===== src/rtl/fabric_cfg_pkg.sv =====
// fabric_cfg_pkg: shared state encoding and image geometry for the fabric config loader
package fabric_cfg_pkg;
  localparam int DEF_NUM_LUT = 8;
  localparam int DEF_NUM_SB = 5;
  localparam int DEF_LUT_W = 32;
  localparam int DEF_SB_W = 16;
  localparam int CFG_WORDS = 1 + DEF_NUM_LUT + DEF_NUM_SB;
  localparam int IDX_W = $clog2(DEF_NUM_LUT > DEF_NUM_SB ? DEF_NUM_LUT : DEF_NUM_SB);
  typedef enum logic [2:0] {S_IDLE, S_HDR, S_LUT, S_SB, S_DONE} state_t;
endpackage


===== src/rtl/cfg_word_demux.sv =====
// cfg_word_demux: turns an accepted word into the one-hot write strobe of its target entry
module cfg_word_demux
  import fabric_cfg_pkg::*;
#(
  parameter int NUM_LUT = DEF_NUM_LUT,
  parameter int NUM_SB = DEF_NUM_SB,
  parameter int IW = IDX_W
) (
  input  state_t             state,
  input  logic [IW-1:0]      idx,
  input  logic               hs,
  output logic [NUM_LUT-1:0] lut_we,
  output logic [NUM_SB-1:0]  sb_we
);
  always_comb begin
    lut_we = (hs && state == S_LUT) ? NUM_LUT'(1) << idx : '0;
    sb_we = (hs && state == S_SB) ? NUM_SB'(1) << idx : '0;
  end
endmodule


===== src/rtl/fabric_config_loader.sv =====
// fabric_config_loader: streams a header, LUT tables and switch-box words into fabric config storage
module fabric_config_loader
  import fabric_cfg_pkg::*;
#(
  parameter int NUM_LUT = DEF_NUM_LUT,
  parameter int NUM_SB = DEF_NUM_SB,
  parameter int LUT_W = DEF_LUT_W,
  parameter int SB_W = DEF_SB_W
) (
  input  logic                           clock,
  input  logic                           reset,
  input  logic                           start,
  input  logic [31:0]                    cfg_data,
  input  logic                           cfg_valid,
  output logic                           cfg_ready,
  output logic [NUM_LUT*(LUT_W+1)-1:0]   lut_mem,
  output logic [NUM_SB*SB_W-1:0]         sb_cfg,
  output logic [NUM_LUT-1:0]             lut_we,
  output logic [NUM_SB-1:0]              sb_we,
  output logic                           busy,
  output logic                           done,
  output logic                           fabric_en
);
  localparam int IW = $clog2(NUM_LUT > NUM_SB ? NUM_LUT : NUM_SB);
  state_t state, state_d;
  logic [IW-1:0] idx, idx_d;
  logic mode, hs, seg_end, ready_d, busy_d, done_d;
  logic [NUM_LUT-1:0] lut_we_d;
  logic [NUM_SB-1:0] sb_we_d;
  logic [LUT_W-1:0] tbl [NUM_LUT];
  logic [SB_W-1:0] sb [NUM_SB];

  // a word offered in the same cycle as start is swallowed, never written
  assign hs = cfg_valid & cfg_ready & ~start;
  assign fabric_en = done;

  always_ff @(posedge clock) begin
    if (reset) begin
      state <= S_IDLE;
      idx <= '0;
      cfg_ready <= 1'b0;
      busy <= 1'b0;
      done <= 1'b0;
    end else begin
      state <= state_d;
      idx <= idx_d;
      cfg_ready <= ready_d;
      busy <= busy_d;
      done <= done_d;
    end
  end

  always_comb begin
    seg_end = state == S_HDR || (state == S_LUT && idx == IW'(NUM_LUT - 1)) || (state == S_SB && idx == IW'(NUM_SB - 1));
    state_d = start ? S_HDR : !hs ? state : state == S_HDR ? S_LUT : state == S_LUT ? (seg_end ? S_SB : S_LUT) : (seg_end ? S_DONE : S_SB);
    idx_d = (start || (hs && seg_end)) ? '0 : hs ? idx + IW'(1) : idx;
  end

  // flags are decoded from the next state so they are registered alongside it
  always_comb begin
    busy_d = state_d == S_HDR || state_d == S_LUT || state_d == S_SB;
    ready_d = busy_d;
    done_d = state_d == S_DONE;
  end

  cfg_word_demux #(.NUM_LUT(NUM_LUT), .NUM_SB(NUM_SB), .IW(IW)) u_demux (
    .state(state), .idx(idx), .hs(hs), .lut_we(lut_we_d), .sb_we(sb_we_d)
  );

  always_ff @(posedge clock) begin
    if (reset) begin
      mode <= 1'b0;
      lut_we <= '0;
      sb_we <= '0;
      for (int i = 0; i < NUM_LUT; i++) tbl[i] <= '0;
      for (int j = 0; j < NUM_SB; j++) sb[j] <= '0;
    end else begin
      lut_we <= lut_we_d;
      sb_we <= sb_we_d;
      if (hs && state == S_HDR) mode <= cfg_data[0];
      for (int i = 0; i < NUM_LUT; i++) if (lut_we_d[i]) tbl[i] <= cfg_data[LUT_W-1:0];
      for (int j = 0; j < NUM_SB; j++) if (sb_we_d[j]) sb[j] <= cfg_data[SB_W-1:0];
    end
  end

  for (genvar i = 0; i < NUM_LUT; i++) begin : g_lut
    assign lut_mem[i*(LUT_W+1) +: LUT_W+1] = {mode, tbl[i]};
  end
  for (genvar j = 0; j < NUM_SB; j++) begin : g_sb
    assign sb_cfg[j*SB_W +: SB_W] = sb[j];
  end
endmodule


===== config.mk =====
export PLATFORM = asap7
export DESIGN_NAME = fabric_config_loader
export DESIGN_NICKNAME = d
export VERILOG_FILES = /design/src/rtl/fabric_cfg_pkg.sv /design/src/rtl/cfg_word_demux.sv /design/src/rtl/fabric_config_loader.sv
export SDC_FILE = /design/constraint.sdc
export NUM_CORES = 1
export LEC_CHECK = 0
export ABC_AREA = 1
export BUFFER_PORTS_ARGS = -buffer_cell BUFx2_ASAP7_75t_R
export CORE_UTILIZATION = 58
export CORNER = BC
export DETAILED_ROUTE_END_ITERATION = 10
export PLACE_DENSITY = 0.87
export SLEW_MARGIN = 0
export SYNTH_ARGS = -nofsm -noshare
export SYNTH_HDL_FRONTEND = slang
export SYNTH_SLANG_ARGS = --single-unit

===== constraint.sdc =====
# times in ps, capacitances in fF
create_clock -name clock -period 510 [get_ports clock]
set_input_delay 51 -clock clock [delete_from_list [all_inputs] [get_ports clock]]
set_output_delay 51 -clock clock [all_outputs]
set_load 1 [all_outputs]

===== asap7_excerpts/config.mk =====
# From asap7/config.mk (excerpt)
# A value set with ?= is a default, which the design's own settings replace.
export DONT_USE_CELLS          = *x1p*_ASAP7* *xp*_ASAP7*
export DONT_USE_CELLS          += SDF* ICG*
export MIN_ROUTING_LAYER       ?= M2
export MIN_CLK_ROUTING_LAYER   ?= M4
export MAX_ROUTING_LAYER       ?= M7

===== asap7_excerpts/tech.lef =====
# From asap7/lef/asap7_tech_1x_201209.lef (excerpt)
LAYER M2
  TYPE ROUTING ;
  DIRECTION HORIZONTAL ;
  WIDTH 0.018 ;
  PITCH 0.045 0.036 ;
END M2
LAYER M3
  TYPE ROUTING ;
  DIRECTION VERTICAL ;
  PITCH 0.036 ;
  WIDTH 0.018 ;
END M3
LAYER M4
  TYPE ROUTING ;
  DIRECTION HORIZONTAL ;
  PITCH 0.048 ;
  WIDTH 0.024 ;
END M4
LAYER M5
  TYPE ROUTING ;
  DIRECTION VERTICAL ;
  PITCH 0.048 ;
  WIDTH 0.024 ;
END M5
LAYER M6
  TYPE ROUTING ;
  DIRECTION HORIZONTAL ;
  PITCH 0.064 ;
  WIDTH 0.032 ;
END M6
LAYER M7
  TYPE ROUTING ;
  DIRECTION VERTICAL ;
  PITCH 0.064 ;
  WIDTH 0.032 ;
  TYPE ROUTING ;
  DIRECTION VERTICAL ;
END M7
# From asap7/lef/asap7sc7p5t_28_R_1x_220121a.lef (excerpt)
SITE asap7sc7p5t
  CLASS CORE ;
  SIZE 0.054 BY 0.270 ;
END asap7sc7p5t

===== asap7_excerpts/setRC.tcl =====
# From asap7/setRC.tcl (excerpt)
# Resistance in kohm and capacitance in fF, per um of wire. Final timing uses extracted values instead.
set_layer_rc -layer M2 -resistance 4.62311E-02 -capacitance 1.84542E-01
set_layer_rc -layer M3 -resistance 3.63251E-02 -capacitance 1.53955E-01
set_layer_rc -layer M4 -resistance 2.03083E-02 -capacitance 1.89434E-01
set_layer_rc -layer M5 -resistance 1.93005E-02 -capacitance 1.71593E-01
set_layer_rc -layer M6 -resistance 1.18619E-02 -capacitance 1.76146E-01
set_layer_rc -layer M7 -resistance 1.25311E-02 -capacitance 1.47030E-01
set_wire_rc -signal -resistance 3.23151E-02 -capacitance 1.73323E-01
set_wire_rc -clock -resistance 5.13971E-02 -capacitance 1.44549E-01

===== asap7_excerpts/cells.lib =====
/* Parts of the Liberty data used for synthesis and timing (excerpt, values as in the source).
   Cells: for some kinds of gate, the type with the most instances after synthesis of the first run.
   Some cells of the worst setup path after synthesis of the first run are included. Some of that
   path's arcs have their delay table, with only the index points near the path's slews and loads.
   Of an arc's conditions, only those that set its delay on the path are kept. Further tables are
   examples, with their first few index points only. All files have the units and conditions of the
   first. Everything else is left out. */
/* asap7/lib/NLDM/asap7sc7p5t_AO_RVT_FF_nldm_211120.lib.gz */
library (asap7sc7p5t_AO_RVT_FF_nldm_211120) {
  delay_model : table_lookup;
  capacitive_load_unit (1,ff);
  leakage_power_unit : "1pW";
  time_unit : "1ps";
  voltage_unit : "1V";
  input_threshold_pct_fall : 50;
  input_threshold_pct_rise : 50;
  nom_temperature : 0;
  nom_voltage : 0.77;
  output_threshold_pct_fall : 50;
  output_threshold_pct_rise : 50;
  slew_lower_threshold_pct_fall : 10;
  slew_lower_threshold_pct_rise : 10;
  slew_upper_threshold_pct_fall : 90;
  slew_upper_threshold_pct_rise : 90;
  operating_conditions (PVT_0P77V_0C) {
    process : 1;
    temperature : 0;
    voltage : 0.77;
  }
  lu_table_template (delay_template_7x7_x1) {
    variable_1 : input_net_transition;
    variable_2 : total_output_net_capacitance;
  }
  cell (AOI21x1_ASAP7_75t_R) {
    area : 0.11664;
    pin (Y) {
      direction : output;
      function : "(!A1 * !B) + (!A2 * !B)";
      timing () {
        related_pin : "B";
        timing_sense : negative_unate;
        timing_type : combinational;
        when : "(A1 * !A2)";
        cell_fall (delay_template_7x7_x1) {
          index_1 ("5, 10, 20, 40");
          index_2 ("0.36, 0.72");
          values ( \
            "4.49521, 5.20291", \
            "5.55736, 6.48864", \
            "6.92996, 8.177", \
            "8.7669, 10.3678" \
          );
        }
      }
    }
    pin (A1) {
      direction : input;
      capacitance : 1.23979;
    }
    pin (A2) {
      direction : input;
      capacitance : 1.08977;
    }
    pin (B) {
      direction : input;
      capacitance : 1.24162;
    }
  }
}
/* asap7/lib/NLDM/asap7sc7p5t_INVBUF_RVT_FF_nldm_220122.lib.gz */
library (asap7sc7p5t_INVBUF_RVT_FF_nldm_211120) {
  lu_table_template (delay_template_7x7_x1) {
    variable_1 : input_net_transition;
    variable_2 : total_output_net_capacitance;
  }
  cell (BUFx2_ASAP7_75t_R) {
    area : 0.0729;
    pin (Y) {
      direction : output;
      function : "A";
      timing () {
        related_pin : "A";
        timing_sense : positive_unate;
        timing_type : combinational;
        cell_fall (delay_template_7x7_x1) {
          index_1 ("10, 20");
          index_2 ("5.76, 11.52, 23.04");
          values ( \
            "21.0313, 27.9712, 41.4448", \
            "24.1683, 31.066, 44.5322" \
          );
        }
      }
    }
    pin (A) {
      direction : input;
      capacitance : 0.577042;
    }
  }
  cell (BUFx3_ASAP7_75t_R) {
    area : 0.08748;
    pin (Y) {
      direction : output;
      function : "A";
      timing () {
        related_pin : "A";
        timing_sense : positive_unate;
        timing_type : combinational;
        cell_fall (delay_template_7x7_x1) {
          index_1 ("5, 10, 20");
          index_2 ("2.88, 5.76");
          values ( \
            "13.7857, 16.5021", \
            "15.4008, 18.1104", \
            "18.4813, 21.196" \
          );
        }
      }
    }
    pin (A) {
      direction : input;
      capacitance : 0.693513;
    }
  }
  cell (INVx1_ASAP7_75t_R) {
    area : 0.04374;
    leakage_power () {
      value : 32.6162;
    }
    pin (Y) {
      direction : output;
      function : "!A";
      timing () {
        related_pin : "A";
        timing_sense : negative_unate;
        timing_type : combinational;
        cell_fall (delay_template_7x7_x1) {
          index_1 ("20, 40");
          index_2 ("1.44, 2.88, 5.76");
          values ( \
            "10.1602, 14.3589, 21.2492", \
            "13.0167, 18.6943, 27.2499" \
          );
        }
      }
    }
    pin (A) {
      direction : input;
      capacitance : 0.683716;
    }
  }
}
/* asap7/lib/NLDM/asap7sc7p5t_SIMPLE_RVT_FF_nldm_211120.lib.gz */
library (asap7sc7p5t_SIMPLE_RVT_FF_nldm_250407) {
  lu_table_template (delay_template_7x7) {
    variable_1 : input_net_transition;
    variable_2 : total_output_net_capacitance;
  }
  cell (NAND2x2_ASAP7_75t_R) {
    area : 0.1458;
    pin (Y) {
      direction : output;
      function : "(!A) + (!B)";
      timing () {
        related_pin : "A";
        timing_sense : negative_unate;
        timing_type : combinational;
        cell_rise (delay_template_7x7) {
          index_1 ("20, 40");
          index_2 ("2.88, 5.76");
          values ( \
            "14.6549, 18.7669", \
            "19.5022, 24.8643" \
          );
        }
      }
    }
    pin (A) {
      direction : input;
      capacitance : 2.09909;
    }
    pin (B) {
      direction : input;
      capacitance : 2.22176;
    }
  }
  cell (NOR2x1_ASAP7_75t_R) {
    area : 0.08748;
    cell_leakage_power : 45.8729;
    leakage_power () {
      value : 45.8729;
    }
    pin (Y) {
      direction : output;
      function : "(!A * !B)";
      timing () {
        related_pin : "B";
        timing_sense : negative_unate;
        timing_type : combinational;
        cell_rise (delay_template_7x7) {
          index_1 ("20, 40");
          index_2 ("0.72, 1.44");
          values ( \
            "9.11875, 11.9025", \
            "11.4874, 15.1058" \
          );
        }
      }
    }
    pin (A) {
      direction : input;
      capacitance : 1.08944;
    }
    pin (B) {
      direction : input;
      capacitance : 1.10419;
    }
  }
}
/* asap7/lib/NLDM/asap7sc7p5t_SEQ_RVT_FF_nldm_220123.lib */
library (asap7sc7p5t_SEQ_RVT_FF_nldm_220123) {
  power_lut_template (passive_power_template_7x1) {
    variable_1 : input_transition_time;
  }
  cell (DFFHQNx1_ASAP7_75t_R) {
    area : 0.2916;
    leakage_power () {
      value : 150.698;
    }
    pin (QN) {
      direction : output;
      function : "IQN";
    }
    pin (CLK) {
      direction : input;
      capacitance : 0.52201;
      internal_power () {
        when : "(!D * !QN)";
        fall_power (passive_power_template_7x1) {
          index_1 ("5, 10, 20");
          values ( \
            "0.729938, 0.724046, 0.718802" \
          );
        }
      }
    }
    pin (D) {
      direction : input;
      capacitance : 0.62135;
    }
    ff (IQN,IQNN) {
      clocked_on : "CLK";
      next_state : "!D";
    }
  }
}

Yosys cells after proc, flatten, opt, wreduce, memory -nomap -nowiden:

Memories as Yosys holds them, arrays and structs flattened.
Cells that the tools add are included.

* muxes and demuxes: 62
* bitwise operators: 16
* reduce and logical (&&, ||, !) cells: 12
* eq/ne operators: 9
* shift-type cells: 2
* $add $sub $neg: 1

Operators with widths (number)
* $mux 32: 8
* $mux 16: 5
* $mux 1: 42
* $mux 3: 5
* $or 1x1->1: 13
* $eq 3x2->1 const B: 4
* $eq 3x3->1 const B: 3
* $mux 8: 1
* $shl 1x3->8 const A: 1
* $eq 3x1->1 const B: 2
* $logic_and 1x1->1: 6
* $logic_or 1x1->1: 5
* $mux 5: 1
* $shl 1x3->5 const A: 1
* $add 3x1->3 const B: 1
* $and 1x1->1: 2
* $reduce_or 2->1: 1
* $not 1->1: 1

* word-level logic and storage cells: 111
* input port bits: 36
* register bits: 22
* memory bits (writable): 336
* memories: 2
* output and inout port bits: 361

Memories
* tbl: words 8, bits a word 32, rd ports 8, clocked after memory_dff 0, write ports 8, RTL line fabric_config_loader.sv:30 `logic [LUT_W-1:0] tbl [NUM_LUT];`
* sb: words 5, bits a word 16, rd ports 5, clocked after memory_dff 0, write ports 5, RTL line fabric_config_loader.sv:31 `logic [SB_W-1:0] sb [NUM_SB];`

Depth between registers and ports, before layout:

Gate-level depths: netlist of the first run.

* depth after elaboration: 12
* gate-level depth with buffers: 10
* mapped depth without buffers: 9

Modules after synthesis:

A second synthesis of the first run with hierarchy kept.

* cell total of the unflattened synthesis: 1348
* area total of the unflattened synthesis: 188.942 um^2

By module, submodules not included
* fabric_config_loader: cells each 1313, seq. area each 104.393 um^2, area an instance 185.910 um^2, instances 1
* cfg_word_demux: cells each 35, seq. area each 0.000 um^2, area an instance 3.033 um^2, instances 1

Least setup slack after synthesis of the first run:

OpenSTA, ideal clock, no wires.

* kind: input -> register
* start: input port cfg_valid
* end: memory sb[0][59] in the netlist's numbering
* setup time: 11.4 ps
* data required time: 498.6 ps
* stages on the path: 9
* data arrival time: 196.2 ps
* slack: 302.5 ps
* buffers on the path: 2
* cells stage by stage: INVx2 -> NOR3x2 -> NAND2x2 -> INVx1 -> AO21x1 -> BUFx3 -> BUFx2 -> NOR2x1 -> AOI21x1

RTL lines
* start: declaration: RTL line fabric_config_loader.sv:14 `input logic cfg_valid,`
* end: declaration: RTL line fabric_config_loader.sv:31

Use of the excerpt's cells after synthesis of the first run:

Instances and area
* INVx1: number 371, total area 16.228 um^2
* DFFHQNx1: number 358, total area 104.393 um^2
* NOR2x1: number 160, total area 13.997 um^2
* AOI21x1: number 83, total area 9.681 um^2
* BUFx2: number 61, total area 4.447 um^2
* BUFx3: number 27, total area 2.362 um^2
* NAND2x2: number 5, total area 0.729 um^2
* other types (21): number 372, total area 43.448 um^2
* all cells: number 1437, total area 195.285 um^2

Slew, load and delay along the worst setup path after synthesis of the first run:

OpenSTA, ideal clock, no wires.

* kind: input -> register
* input arrival: 51.0 ps

Arc by arc
* INVx2: arc A->Y, transitions fall->rise, input slew 0.0 ps, fanout 2, load capacitance 4.00 fF, cell delay 6.7 ps, arrival at the output 57.7 ps
* NOR3x2: arc A->Y, transitions rise->fall, input slew 12.3 ps, fanout 7, load capacitance 7.63 fF, cell delay 16.8 ps, arrival at the output 74.5 ps
* NAND2x2: arc A->Y, transitions fall->rise, input slew 30.0 ps, fanout 5, load capacitance 4.96 fF, cell delay 20.5 ps, arrival at the output 95.0 ps
* INVx1: arc A->Y, transitions rise->fall, input slew 24.5 ps, fanout 6, load capacitance 3.75 fF, cell delay 17.5 ps, arrival at the output 112.5 ps
* AO21x1: arc A1->Y, transitions fall->fall, input slew 23.2 ps, fanout 1, load capacitance 0.69 fF, cell delay 19.2 ps, arrival at the output 131.7 ps
* BUFx3: arc A->Y, transitions fall->fall, input slew 7.4 ps, fanout 5, load capacitance 4.17 fF, cell delay 15.8 ps, arrival at the output 147.5 ps
* BUFx2: arc A->Y, transitions fall->fall, input slew 10.2 ps, fanout 10, load capacitance 11.85 fF, cell delay 28.4 ps, arrival at the output 176.0 ps
* NOR2x1: arc B->Y, transitions fall->rise, input slew 32.0 ps, fanout 1, load capacitance 1.24 fF, cell delay 12.9 ps, arrival at the output 188.9 ps
* AOI21x1: arc B->Y, transitions rise->fall, input slew 16.7 ps, fanout 1, load capacitance 0.62 fF, cell delay 7.3 ps, arrival at the output 196.2 ps

* data arrival time: 196.2 ps
* data required time: 498.6 ps
* slack: 302.5 ps

==> results.sh, run 1 <==
export IMPL_grt_pass1_vias=12868
export IMPL_status="completed"
export IMPL_synth_top_area_share_pct=53.5
export IMPL_antenna_cells=0
export IMPL_syn_inst=1437
export IMPL_required_ps=572
export IMPL_max_freq_ghz=3.25
export IMPL_portBuffers=396
export IMPL_syn_num_nets=1473
export IMPL_setup_ws_ps=202
export IMPL_finalPower_mw=2.11
export IMPL_pwr_share_seq_pct=51.8
export IMPL_synthToLayoutAreaGrowth_pct=19.1
export IMPL_via_per_inst=7.14
export IMPL_maxSlewHeadroom_pct=13.8
export IMPL_fin_crit_ps=308
export IMPL_dieHeight_um=20.3
export IMPL_fin_skew_ps=4.99
export IMPL_crit_fanout=16
export IMPL_crit_arrival_ps=370
export IMPL_dp_cells=1884
export IMPL_numCtsBuffers=40
export IMPL_max_slew_worst_pin_slew_ps=276
export IMPL_synth_seq_cells=358
export IMPL_slew_viol_final=0
export IMPL_synthDistinctLibCells=28
export IMPL_clock_power_share_pct=40.1
export IMPL_rsz0062_at_grt="no"
export IMPL_yosysSeqAreaShare_pct=53.5
export IMPL_cts_root_buf="BUFx4"
export IMPL_fin_hold_ws_ps=3.81
export IMPL_num_rows=67
export IMPL_fin_nets=1843
export IMPL_final_cell_mix="BUFx2, INVx1, DFFHQNx1"
export IMPL_synthTopCellsByArea="DFFHQNx1, AO22x1, INVx1"
export IMPL_p_sw_share_pct=23.4
export IMPL_die_x_um=20.3
export IMPL_drive_gt1_share_pct=28.3
export IMPL_p_comb_share_pct=8.1
export IMPL_layout_commonest_cell="BUFx2"
export IMPL_io_pins=397
export IMPL_hold_violations=0
export IMPL_post_cts_setup_buffers=0
export IMPL_grt_max_degree=65
export IMPL_drt_pass1_iter_count=4
export IMPL_start_kind="register"
export IMPL_dieArea_sq_um=414
export IMPL_clk_latency_ps=72
export IMPL_start_util_pct=59.0
export IMPL_r2r_start="idx[0]"
export IMPL_tns_ps=0
export IMPL_finalCritPeriodShare_pct=60.4
export IMPL_wl_m4_um=729
export IMPL_end_kind="register"
export IMPL_yosys_area_top_type="DFFHQNx1"
export IMPL_p_per_area_nw_per_um2=9060
export IMPL_vias=14080
export IMPL_clock_path_buffers=3
export IMPL_cts_tree="done"
export IMPL_place_ws_ps=202
export IMPL_syn_area_sq_um=195
export IMPL_leakagePower_nw=136
export IMPL_startpoint="idx[0]"
export IMPL_wl_m3_um=2200
export IMPL_path_clk_slew_ps=12
export IMPL_wl_per_cell_um=2.39
export IMPL_p_int_mw=1.61
export IMPL_first_iter_violations=218
export IMPL_grt_pass1_wl_um=7010
export IMPL_hold_path_class="in -> reg"
export IMPL_grt_overflow=0
export IMPL_setup_viol=0
export IMPL_drv_cap=0
export IMPL_gr_usage_all_layers_pct=13.4
export IMPL_gp_congestion=0.600
export IMPL_avgSynthCellArea_sq_um=0.136
export IMPL_numClockSinks=358
export IMPL_ir_worst_vdd_mv=2.69
export IMPL_ys_warn_count=1
export IMPL_coreArea_sq_um=331
export IMPL_setup_worst_path_class="reg -> reg"
export IMPL_wirelength_m2_um=1560
export IMPL_antenna_left=0
export IMPL_cts_max_level=2
export IMPL_hold_start="cfg_data[9]"
export IMPL_wl_um=4720
export IMPL_post_dp_hpwl_um=3530
export IMPL_stdcell_count=1972
export IMPL_p_switching_mw=0.493
export IMPL_post_route_drc_count=0
-- path summary, 6_finish.rpt --
check	endpoint	depth (start not counted)	slack, ps
setup / recovery	sb[0][39]	6	202
hold / removal	tbl[0][9]	2	4
setup reg to reg	sb[0][39]	6	202
hold reg to reg	tbl[1][53]	1	34
-- metrics by stage --
stage               cell area [sq um]  utilization [%]
finish                            233             70.2
global route                      233             70.2
CTS                               232             70.0
detailed placement                221             66.9
global placement                  221             66.9
floorplan                         195                -
-- repair_timing --
item,4_1_cts,5_1_grt
resized for setup,0,0
hold buffers,6,9
endpoints found under the hold margin,18,27
-- registers in the layout, indices dropped and copies added (netlist names) --
name	cells
busy	1
mode	1
idx	3
sb	80
sb_we	5
state	3
tbl	256
lut_we	8
done	1
-- worst max-delay path: stages (launching register included) --
cell and delay (ps):
DFFHQNx1 46, INVx1 23, NOR2x1 17, NAND2x1 15, AOI211x1 100, OAI21x1 70, AOI21x1 13
-- synthesized netlist by cell type --
cell / count
OR3x1: 1
NOR2x1: 160
AO22x1: 128
NOR2x2: 1
INVx1: 371
NOR3x1: 1
NOR3x2: 1
OA21x2: 2
AND2x2: 12
INVx2: 3
BUFx3: 27
AO21x1: 75
XOR2x2: 1
AND3x1: 5
BUFx6f: 2
OAI21x1: 19
NAND2x2: 5
BUFx2: 61
AOI211x1: 1
INVx3: 1
NAND2x1: 49
OR5x1: 2
DFFHQNx1: 358
OAI22x1: 64
BUFx12f: 1
AND4x1: 1
AND3x4: 2
AOI21x1: 83
-- per-layer routing --
layer | share of wire, % | global-route usage (%) | vias to the layer above
M7 | 0 | 0 | -
M6 | 0 | 0 | 0
M5 | 4.7 | 3.48 | 0
M4 | 15 | 4.64 | 298
M3 | 47 | 26.9 | 1269
M2 | 33 | 30.4 | 7317
M1 | - | - | 5196
-- logic make-up after synthesis --
logic type	after synthesis	synth area share (%)
AO/OA/AOI/OAI	372	23.0
XOR/XNOR	1	0.0821
buffers and inverters	466	12.2
flip-flops	358	53.5
AND/OR/NAND/NOR	240	11.2
-- power by group through the flow --
stage | registers (mW) | logic, mW | clock network (mW)
3_3_place_gp | 1.12 | 0.165 | 0
3_5_place_dp | 1.12 | 0.166 | 0
5_1_grt | 1.09 | 0.178 | 0.878
4_1_cts | 1.09 | 0.168 | 0.846
6_report | 1.09 | 0.170 | 0.846
2_1_floorplan | 1.12 | 0.111 | 0
-- layout make-up --
| cell class | instances | area (sq um) |
|---|---|---|
| inverters | 375 | 16.5 |
| repair buffers | 419 | 30.7 |
| flip-flops and latches | 358 | 104 |
| multi-input cells | 613 | 67.1 |
| clock buffers | 70 | 9.86 |
| well taps | 134 | 3.91 |
| clock inverters | 3 | 0.262 |
| fillers | 1516 | 98.5 |
Power figures use the tool's default switching activity.
==> inputs of run 2 (changes only) <==
--- a/config.mk
+++ b/config.mk
@@ -7,10 +7,10 @@
 export LEC_CHECK = 0
 export ABC_AREA = 1
 export BUFFER_PORTS_ARGS = -buffer_cell BUFx2_ASAP7_75t_R
-export CORE_UTILIZATION = 58
+export CORE_UTILIZATION = 49
 export CORNER = BC
 export DETAILED_ROUTE_END_ITERATION = 10
-export PLACE_DENSITY = 0.87
+export PLACE_DENSITY = 0.78
 export SLEW_MARGIN = 0
 export SYNTH_ARGS = -nofsm -noshare
 export SYNTH_HDL_FRONTEND = slang
==> constraint.sdc (replaced) <==
# times in ps, capacitances in fF
create_clock -name clock -period 280 [get_ports clock]
set_input_delay 28 -clock clock [delete_from_list [all_inputs] [get_ports clock]]
set_output_delay 28 -clock clock [all_outputs]
set_load 1 [all_outputs]
==> results.sh, run 2 (synthesis gave the netlist of run 1 again) <==
export IMPL_stdcell_count=2106
export IMPL_max_freq_ghz=4.13
export IMPL_grt_pass1_vias=13336
export IMPL_grt_overflow=0
export IMPL_numClockSinks=358
export IMPL_fin_nets=1969
export IMPL_num_rows=73
export IMPL_clk_latency_ps=73
export IMPL_clock_path_buffers=3
export IMPL_gr_usage_all_layers_pct=12.2
export IMPL_crit_arrival_ps=310
export IMPL_maxSlewHeadroom_pct=69.0
export IMPL_cts_hold_buf=117
export IMPL_leakagePower_nw=143
export IMPL_place_ws_ps=53.9
export IMPL_numCtsBuffers=41
export IMPL_wl_per_cell_um=2.37
export IMPL_vias=14482
export IMPL_finalPower_mw=3.79
export IMPL_dieArea_sq_um=482
export IMPL_hold_violations=0
export IMPL_start_kind="register"
export IMPL_grt_max_degree=42
export IMPL_largest_reg_flops=256
export IMPL_dp_cells=1914
export IMPL_layout_commonest_cell="BUFx2"
export IMPL_antenna_cells=0
export IMPL_hold_path_class="in -> reg"
export IMPL_start_util_pct=49.7
export IMPL_ir_worst_vdd_mv=4.94
export IMPL_via_per_inst=6.88
export IMPL_cts_tree="done"
export IMPL_end_kind="register"
export IMPL_first_iter_violations=305
export IMPL_gp_congestion=0.594
export IMPL_setup_ws_ps=38.0
export IMPL_drv_cap=0
export IMPL_post_dp_hpwl_um=3610
export IMPL_io_pins=397
export IMPL_cts_root_buf="BUFx4"
export IMPL_die_x_um=22.0
export IMPL_fin_crit_ps=242
export IMPL_portBuffers=396
export IMPL_reg_top3="tbl x256, sb x80, lut_we x8"
export IMPL_slew_viol_final=0
export IMPL_max_slew_worst_pin_slew_ps=99.4
export IMPL_tns_ps=0
export IMPL_grt_pass1_wl_um=7410
export IMPL_crit_fanout=20
export IMPL_cts_resized_gates=0
export IMPL_drive_gt1_share_pct=32.8
export IMPL_top_register="tbl"
export IMPL_post_route_drc_count=0
export IMPL_antenna_left=0
export IMPL_setup_viol=0
export IMPL_coreArea_sq_um=393
export IMPL_post_cts_setup_buffers=0
export IMPL_synthToLayoutAreaGrowth_pct=24.2
export IMPL_drt_pass1_iter_count=4
export IMPL_path_clk_slew_ps=12
export IMPL_rsz0062_at_grt="no"
export IMPL_final_cell_mix="BUFx2, INVx1, DFFHQNx1"
export IMPL_cts_max_level=2
export IMPL_finalCritPeriodShare_pct=86.4
export IMPL_status="completed"
export IMPL_p_per_area_nw_per_um2=15600
export IMPL_setup_worst_path_class="reg -> reg"
export IMPL_dieHeight_um=22.0
export IMPL_required_ps=348
export IMPL_fin_skew_ps=4.13
export IMPL_wl_um=4990
-- run 2: changes by cell type in the layout (fill, tap and decap cells not counted), sizes merged --
cell	delta
BUF	+123
CKINVDC	+1
INV	-2
-- run 2: through the flow --
step / utilization [%] / hold slack, ps / area [sq um]
6_report: 61.7 / 5.25 / 243
5_1_grt: 61.7 / 0.208 / 243
4_1_cts: 61.7 / 0.230 / 242
3_5_place_dp: 57.0 / 34.5 / 224
3_3_place_gp: 57.0 / 34.3 / 224
2_1_floorplan: - / 31.6 / 195
-- run 2: per-layer routing --
layer / wire, um / vias to the layer above / track usage [%] / share of wire [%]
M7: 6 / - / 0.140 / 0.12
M6: 0 / 2 / 0 / 0
M5: 221 / 2 / 3.46 / 4.4
M4: 711 / 290 / 5.17 / 14
M3: 2270 / 1117 / 23.4 / 45
M2: 1780 / 7627 / 27.7 / 36
M1: - / 5444 / - / -
-- run 2: cell type report --
type / count / area, sq um
multi-input cells: 613 / 67.1
inverters: 375 / 16.5
clock inverters: 2 / 0.394
well taps: 146 / 4.26
repair buffers: 544 / 40.7
clock buffers: 68 / 9.20
flip-flops and latches: 358 / 104
fillers: 1851 / 150
-- run 2: report_power, final --
part           switching (mW)  leakage (nW)  internal [mW]  total (mW)
combinational           0.205          77.1          0.133       0.338
sequential             0.0154          58.3           1.97        1.99
clock                   0.671          7.61          0.791        1.46
total                   0.891           143           2.90        3.79
-- run 2: worst max-delay path, cell delays in order, from the launching register on --
cell and delay [ps]:
DFFHQNx1 46, INVx1 23, NOR2x1 17, NAND2x1 16
INVx1 13, NAND2x1 15, NOR2x1 29, BUFx3 34
AO22x1 23, BUFx2 14
-- run 2: final timing paths --
kind	from	endpoint	slack (ps)	cells past startpoint
max	idx[0]	tbl[0][84]	38	9
min	start	busy	5	5
max reg2reg	idx[0]	tbl[0][84]	38	9
min reg2reg	tbl[1][12]	tbl[1][12]	34	1
==> inputs of run 3 (changes only) <==
--- a/config.mk
+++ b/config.mk
@@ -7,10 +7,12 @@
 export LEC_CHECK = 0
 export ABC_AREA = 1
 export BUFFER_PORTS_ARGS = -buffer_cell BUFx2_ASAP7_75t_R
-export CORE_UTILIZATION = 49
+export CELL_PAD_IN_SITES_DETAIL_PLACEMENT = 1
+export CELL_PAD_IN_SITES_GLOBAL_PLACEMENT = 2
+export CORE_UTILIZATION = 31
 export CORNER = BC
 export DETAILED_ROUTE_END_ITERATION = 10
-export PLACE_DENSITY = 0.78
+export PLACE_DENSITY_LB_ADDON = 0.1
 export SLEW_MARGIN = 0
 export SYNTH_ARGS = -nofsm -noshare
 export SYNTH_HDL_FRONTEND = slang
==> results.sh, run 3 (synthesis gave the netlist of run 1 again) <==
export IMPL_status="completed"
export IMPL_setup_viol=0
export IMPL_grt_overflow=0
export IMPL_portBuffers=396
export IMPL_start_kind="register"
export IMPL_clock_path_buffers=3
export IMPL_synthToLayoutAreaGrowth_pct=23.5
export IMPL_start_util_pct=31.4
export IMPL_path_buf_inv=4
export IMPL_p_per_area_nw_per_um2=15900
export IMPL_io_pins=397
export IMPL_startpoint="state[1]"
export IMPL_cts_max_level=1
export IMPL_grt_pass1_wl_um=8520
export IMPL_largest_reg_flops=256
export IMPL_dieArea_sq_um=734
export IMPL_wirelength_m2_um=2520
export IMPL_path_delay_family="simple AND/OR/NAND/NOR gates"
export IMPL_wl_um=5980
export IMPL_hold_violations=0
export IMPL_post_route_drc_count=0
export IMPL_r2r_cells=10
export IMPL_gp_congestion=0.558
export IMPL_final_cell_mix="BUFx2, INVx1, DFFHQNx1"
export IMPL_numCtsBuffers=21
export IMPL_top_register="tbl"
export IMPL_tns_ps=0
export IMPL_dieHeight_um=27.1
export IMPL_wl_per_cell_um=2.86
export IMPL_required_ps=345
export IMPL_reg_top3="tbl x256, sb x80, lut_we x8"
export IMPL_rsz0062_at_grt="no"
export IMPL_r2r_slack_ps=38
export IMPL_crit_cells=10
export IMPL_path_clk_slew_ps=15
export IMPL_first_iter_violations=201
export IMPL_critical_path_endpoint="tbl[1][125]"
export IMPL_maxSlewHeadroom_pct=69.4
export IMPL_vias=14001
export IMPL_drt_pass1_iter_count=5
export IMPL_crit_fanout=13
export IMPL_drive_gt1_share_pct=30.8
export IMPL_antenna_left=0
export IMPL_fin_crit_ps=242
export IMPL_slew_viol_final=0
export IMPL_fin_nets=1927
export IMPL_numClockSinks=358
export IMPL_post_dp_hpwl_um=4430
export IMPL_max_slew_worst_pin_slew_ps=97.8
export IMPL_grt_max_degree=43
export IMPL_die_x_um=27.1
export IMPL_hold_path_class="in -> reg"
export IMPL_nFillCells=3785
export IMPL_clk_latency_ps=70
export IMPL_critPathSlowestCell="DFFHQNx1"
export IMPL_wl_m4_um=523
export IMPL_finalCritPeriodShare_pct=86.4
export IMPL_timing_rr_end="tbl[1][125]"
export IMPL_cts_root_buf="BUFx8"
export IMPL_antenna_cells=0
export IMPL_layout_commonest_cell="BUFx2"
export IMPL_via_per_inst=6.71
export IMPL_coreArea_sq_um=622
export IMPL_leakagePower_nw=143
export IMPL_r2r_start="state[1]"
export IMPL_fin_skew_ps=6.03
export IMPL_cts_tree="done"
export IMPL_crit_chain="INVx1, AND3x4, NAND2x2, INVx3, NAND2x1, NAND2x2, BUFx6f, NOR2x1, AO21x1, BUFx2"
export IMPL_setup_worst_path_class="reg -> reg"
export IMPL_drv_cap=0
export IMPL_final_core_util_pct=38.7
export IMPL_num_rows=92
export IMPL_crit_arrival_ps=307
export IMPL_slowest_delay_ps=46
export IMPL_critPathMostFrequentCell="NAND2x2"
export IMPL_grt_pass1_vias=13220
export IMPL_end_kind="register"
export IMPL_max_freq_ghz=4.13
export IMPL_gr_usage_all_layers_pct=9.55
export IMPL_hold_start="cfg_data[21]"
export IMPL_ir_worst_vdd_mv=5.87
export IMPL_wl_m3_um=2700
run 3: changes by cell type in the layout (fill, tap and decap cells not counted), sizes merged:
cell  change
BUF      -59
INV       +3
run 3: area by class of cell:
| class | instances | area (sq um) | share of cell area (%) |
|---|---|---|---|
| Sequential cell | 358 | 104 | 43.3 |
| Multi-Input combinational cell | 613 | 67.1 | 27.8 |
| Timing Repair Buffer | 522 | 39.3 | 16.3 |
| Inverter | 375 | 16.5 | 6.83 |
| Clock buffer | 31 | 7.77 | 3.22 |
| Tap cell | 184 | 5.37 | 2.23 |
| Clock inverter | 5 | 0.758 | 0.314 |
run 3: per-layer routing:
layer  track usage, %  part of all wire, %  up-vias
M7                  0                    0        -
M6                  0                    0        0
M5               1.97                  3.9        0
M4               3.96                  8.7      255
M3               18.7                   45      652
M2               22.1                   42     7748
M1                  -                    -     5346
run 3: stage by stage:
step / instance area, sq um / hold slack, ps / power [mW] / setup WS (ps) / cells
floorplan: 195 / 31.6 / 2.25 / 76.1 / 1437
global placement: 226 / 34.2 / 2.36 / 46.5 / 1960
detailed placement: 226 / 34.6 / 2.36 / 42.2 / 1960
CTS: 241 / 0.0155 / 3.86 / 37.5 / 2088
global route: 241 / 1.05 / 3.92 / 25.6 / 2088
finish: 241 / 3.07 / 3.82 / 38.0 / 2088
run 3: what timing repair did:
| item | 4_1_cts | 5_1_grt |
|---|---|---|
| hold buffers | 92 | 0 |
| gates resized for setup | 0 | 0 |
| setup buffers | 0 | 0 |
| endpoints found under the hold margin | 309 | 0 |
run 3: tightest hold or removal path, stage by stage:
cell and delay (ps):
BUFx2 10, BUFx2 12, BUFx2 17, AO22x1 18
run 3: worst min path at each step:
stage / slack (ps) / end / depth (start not counted)
4_1_cts: 0.02 / tbl[0][86] / 4
5_1_grt: 1 / tbl[0][21] / 4
3_5_place_dp: 35 / tbl[1][7] / 1
2_1_floorplan: 32 / tbl[1][127] / 1
6_report: 3 / tbl[0][21] / 4
3_3_place_gp: 34 / tbl[1][19] / 1
run 3: where the power goes:
part | switching [mW] | internal, mW
clock network | 0.717 | 0.781
logic | 0.210 | 0.131
registers | 0.0154 | 1.97
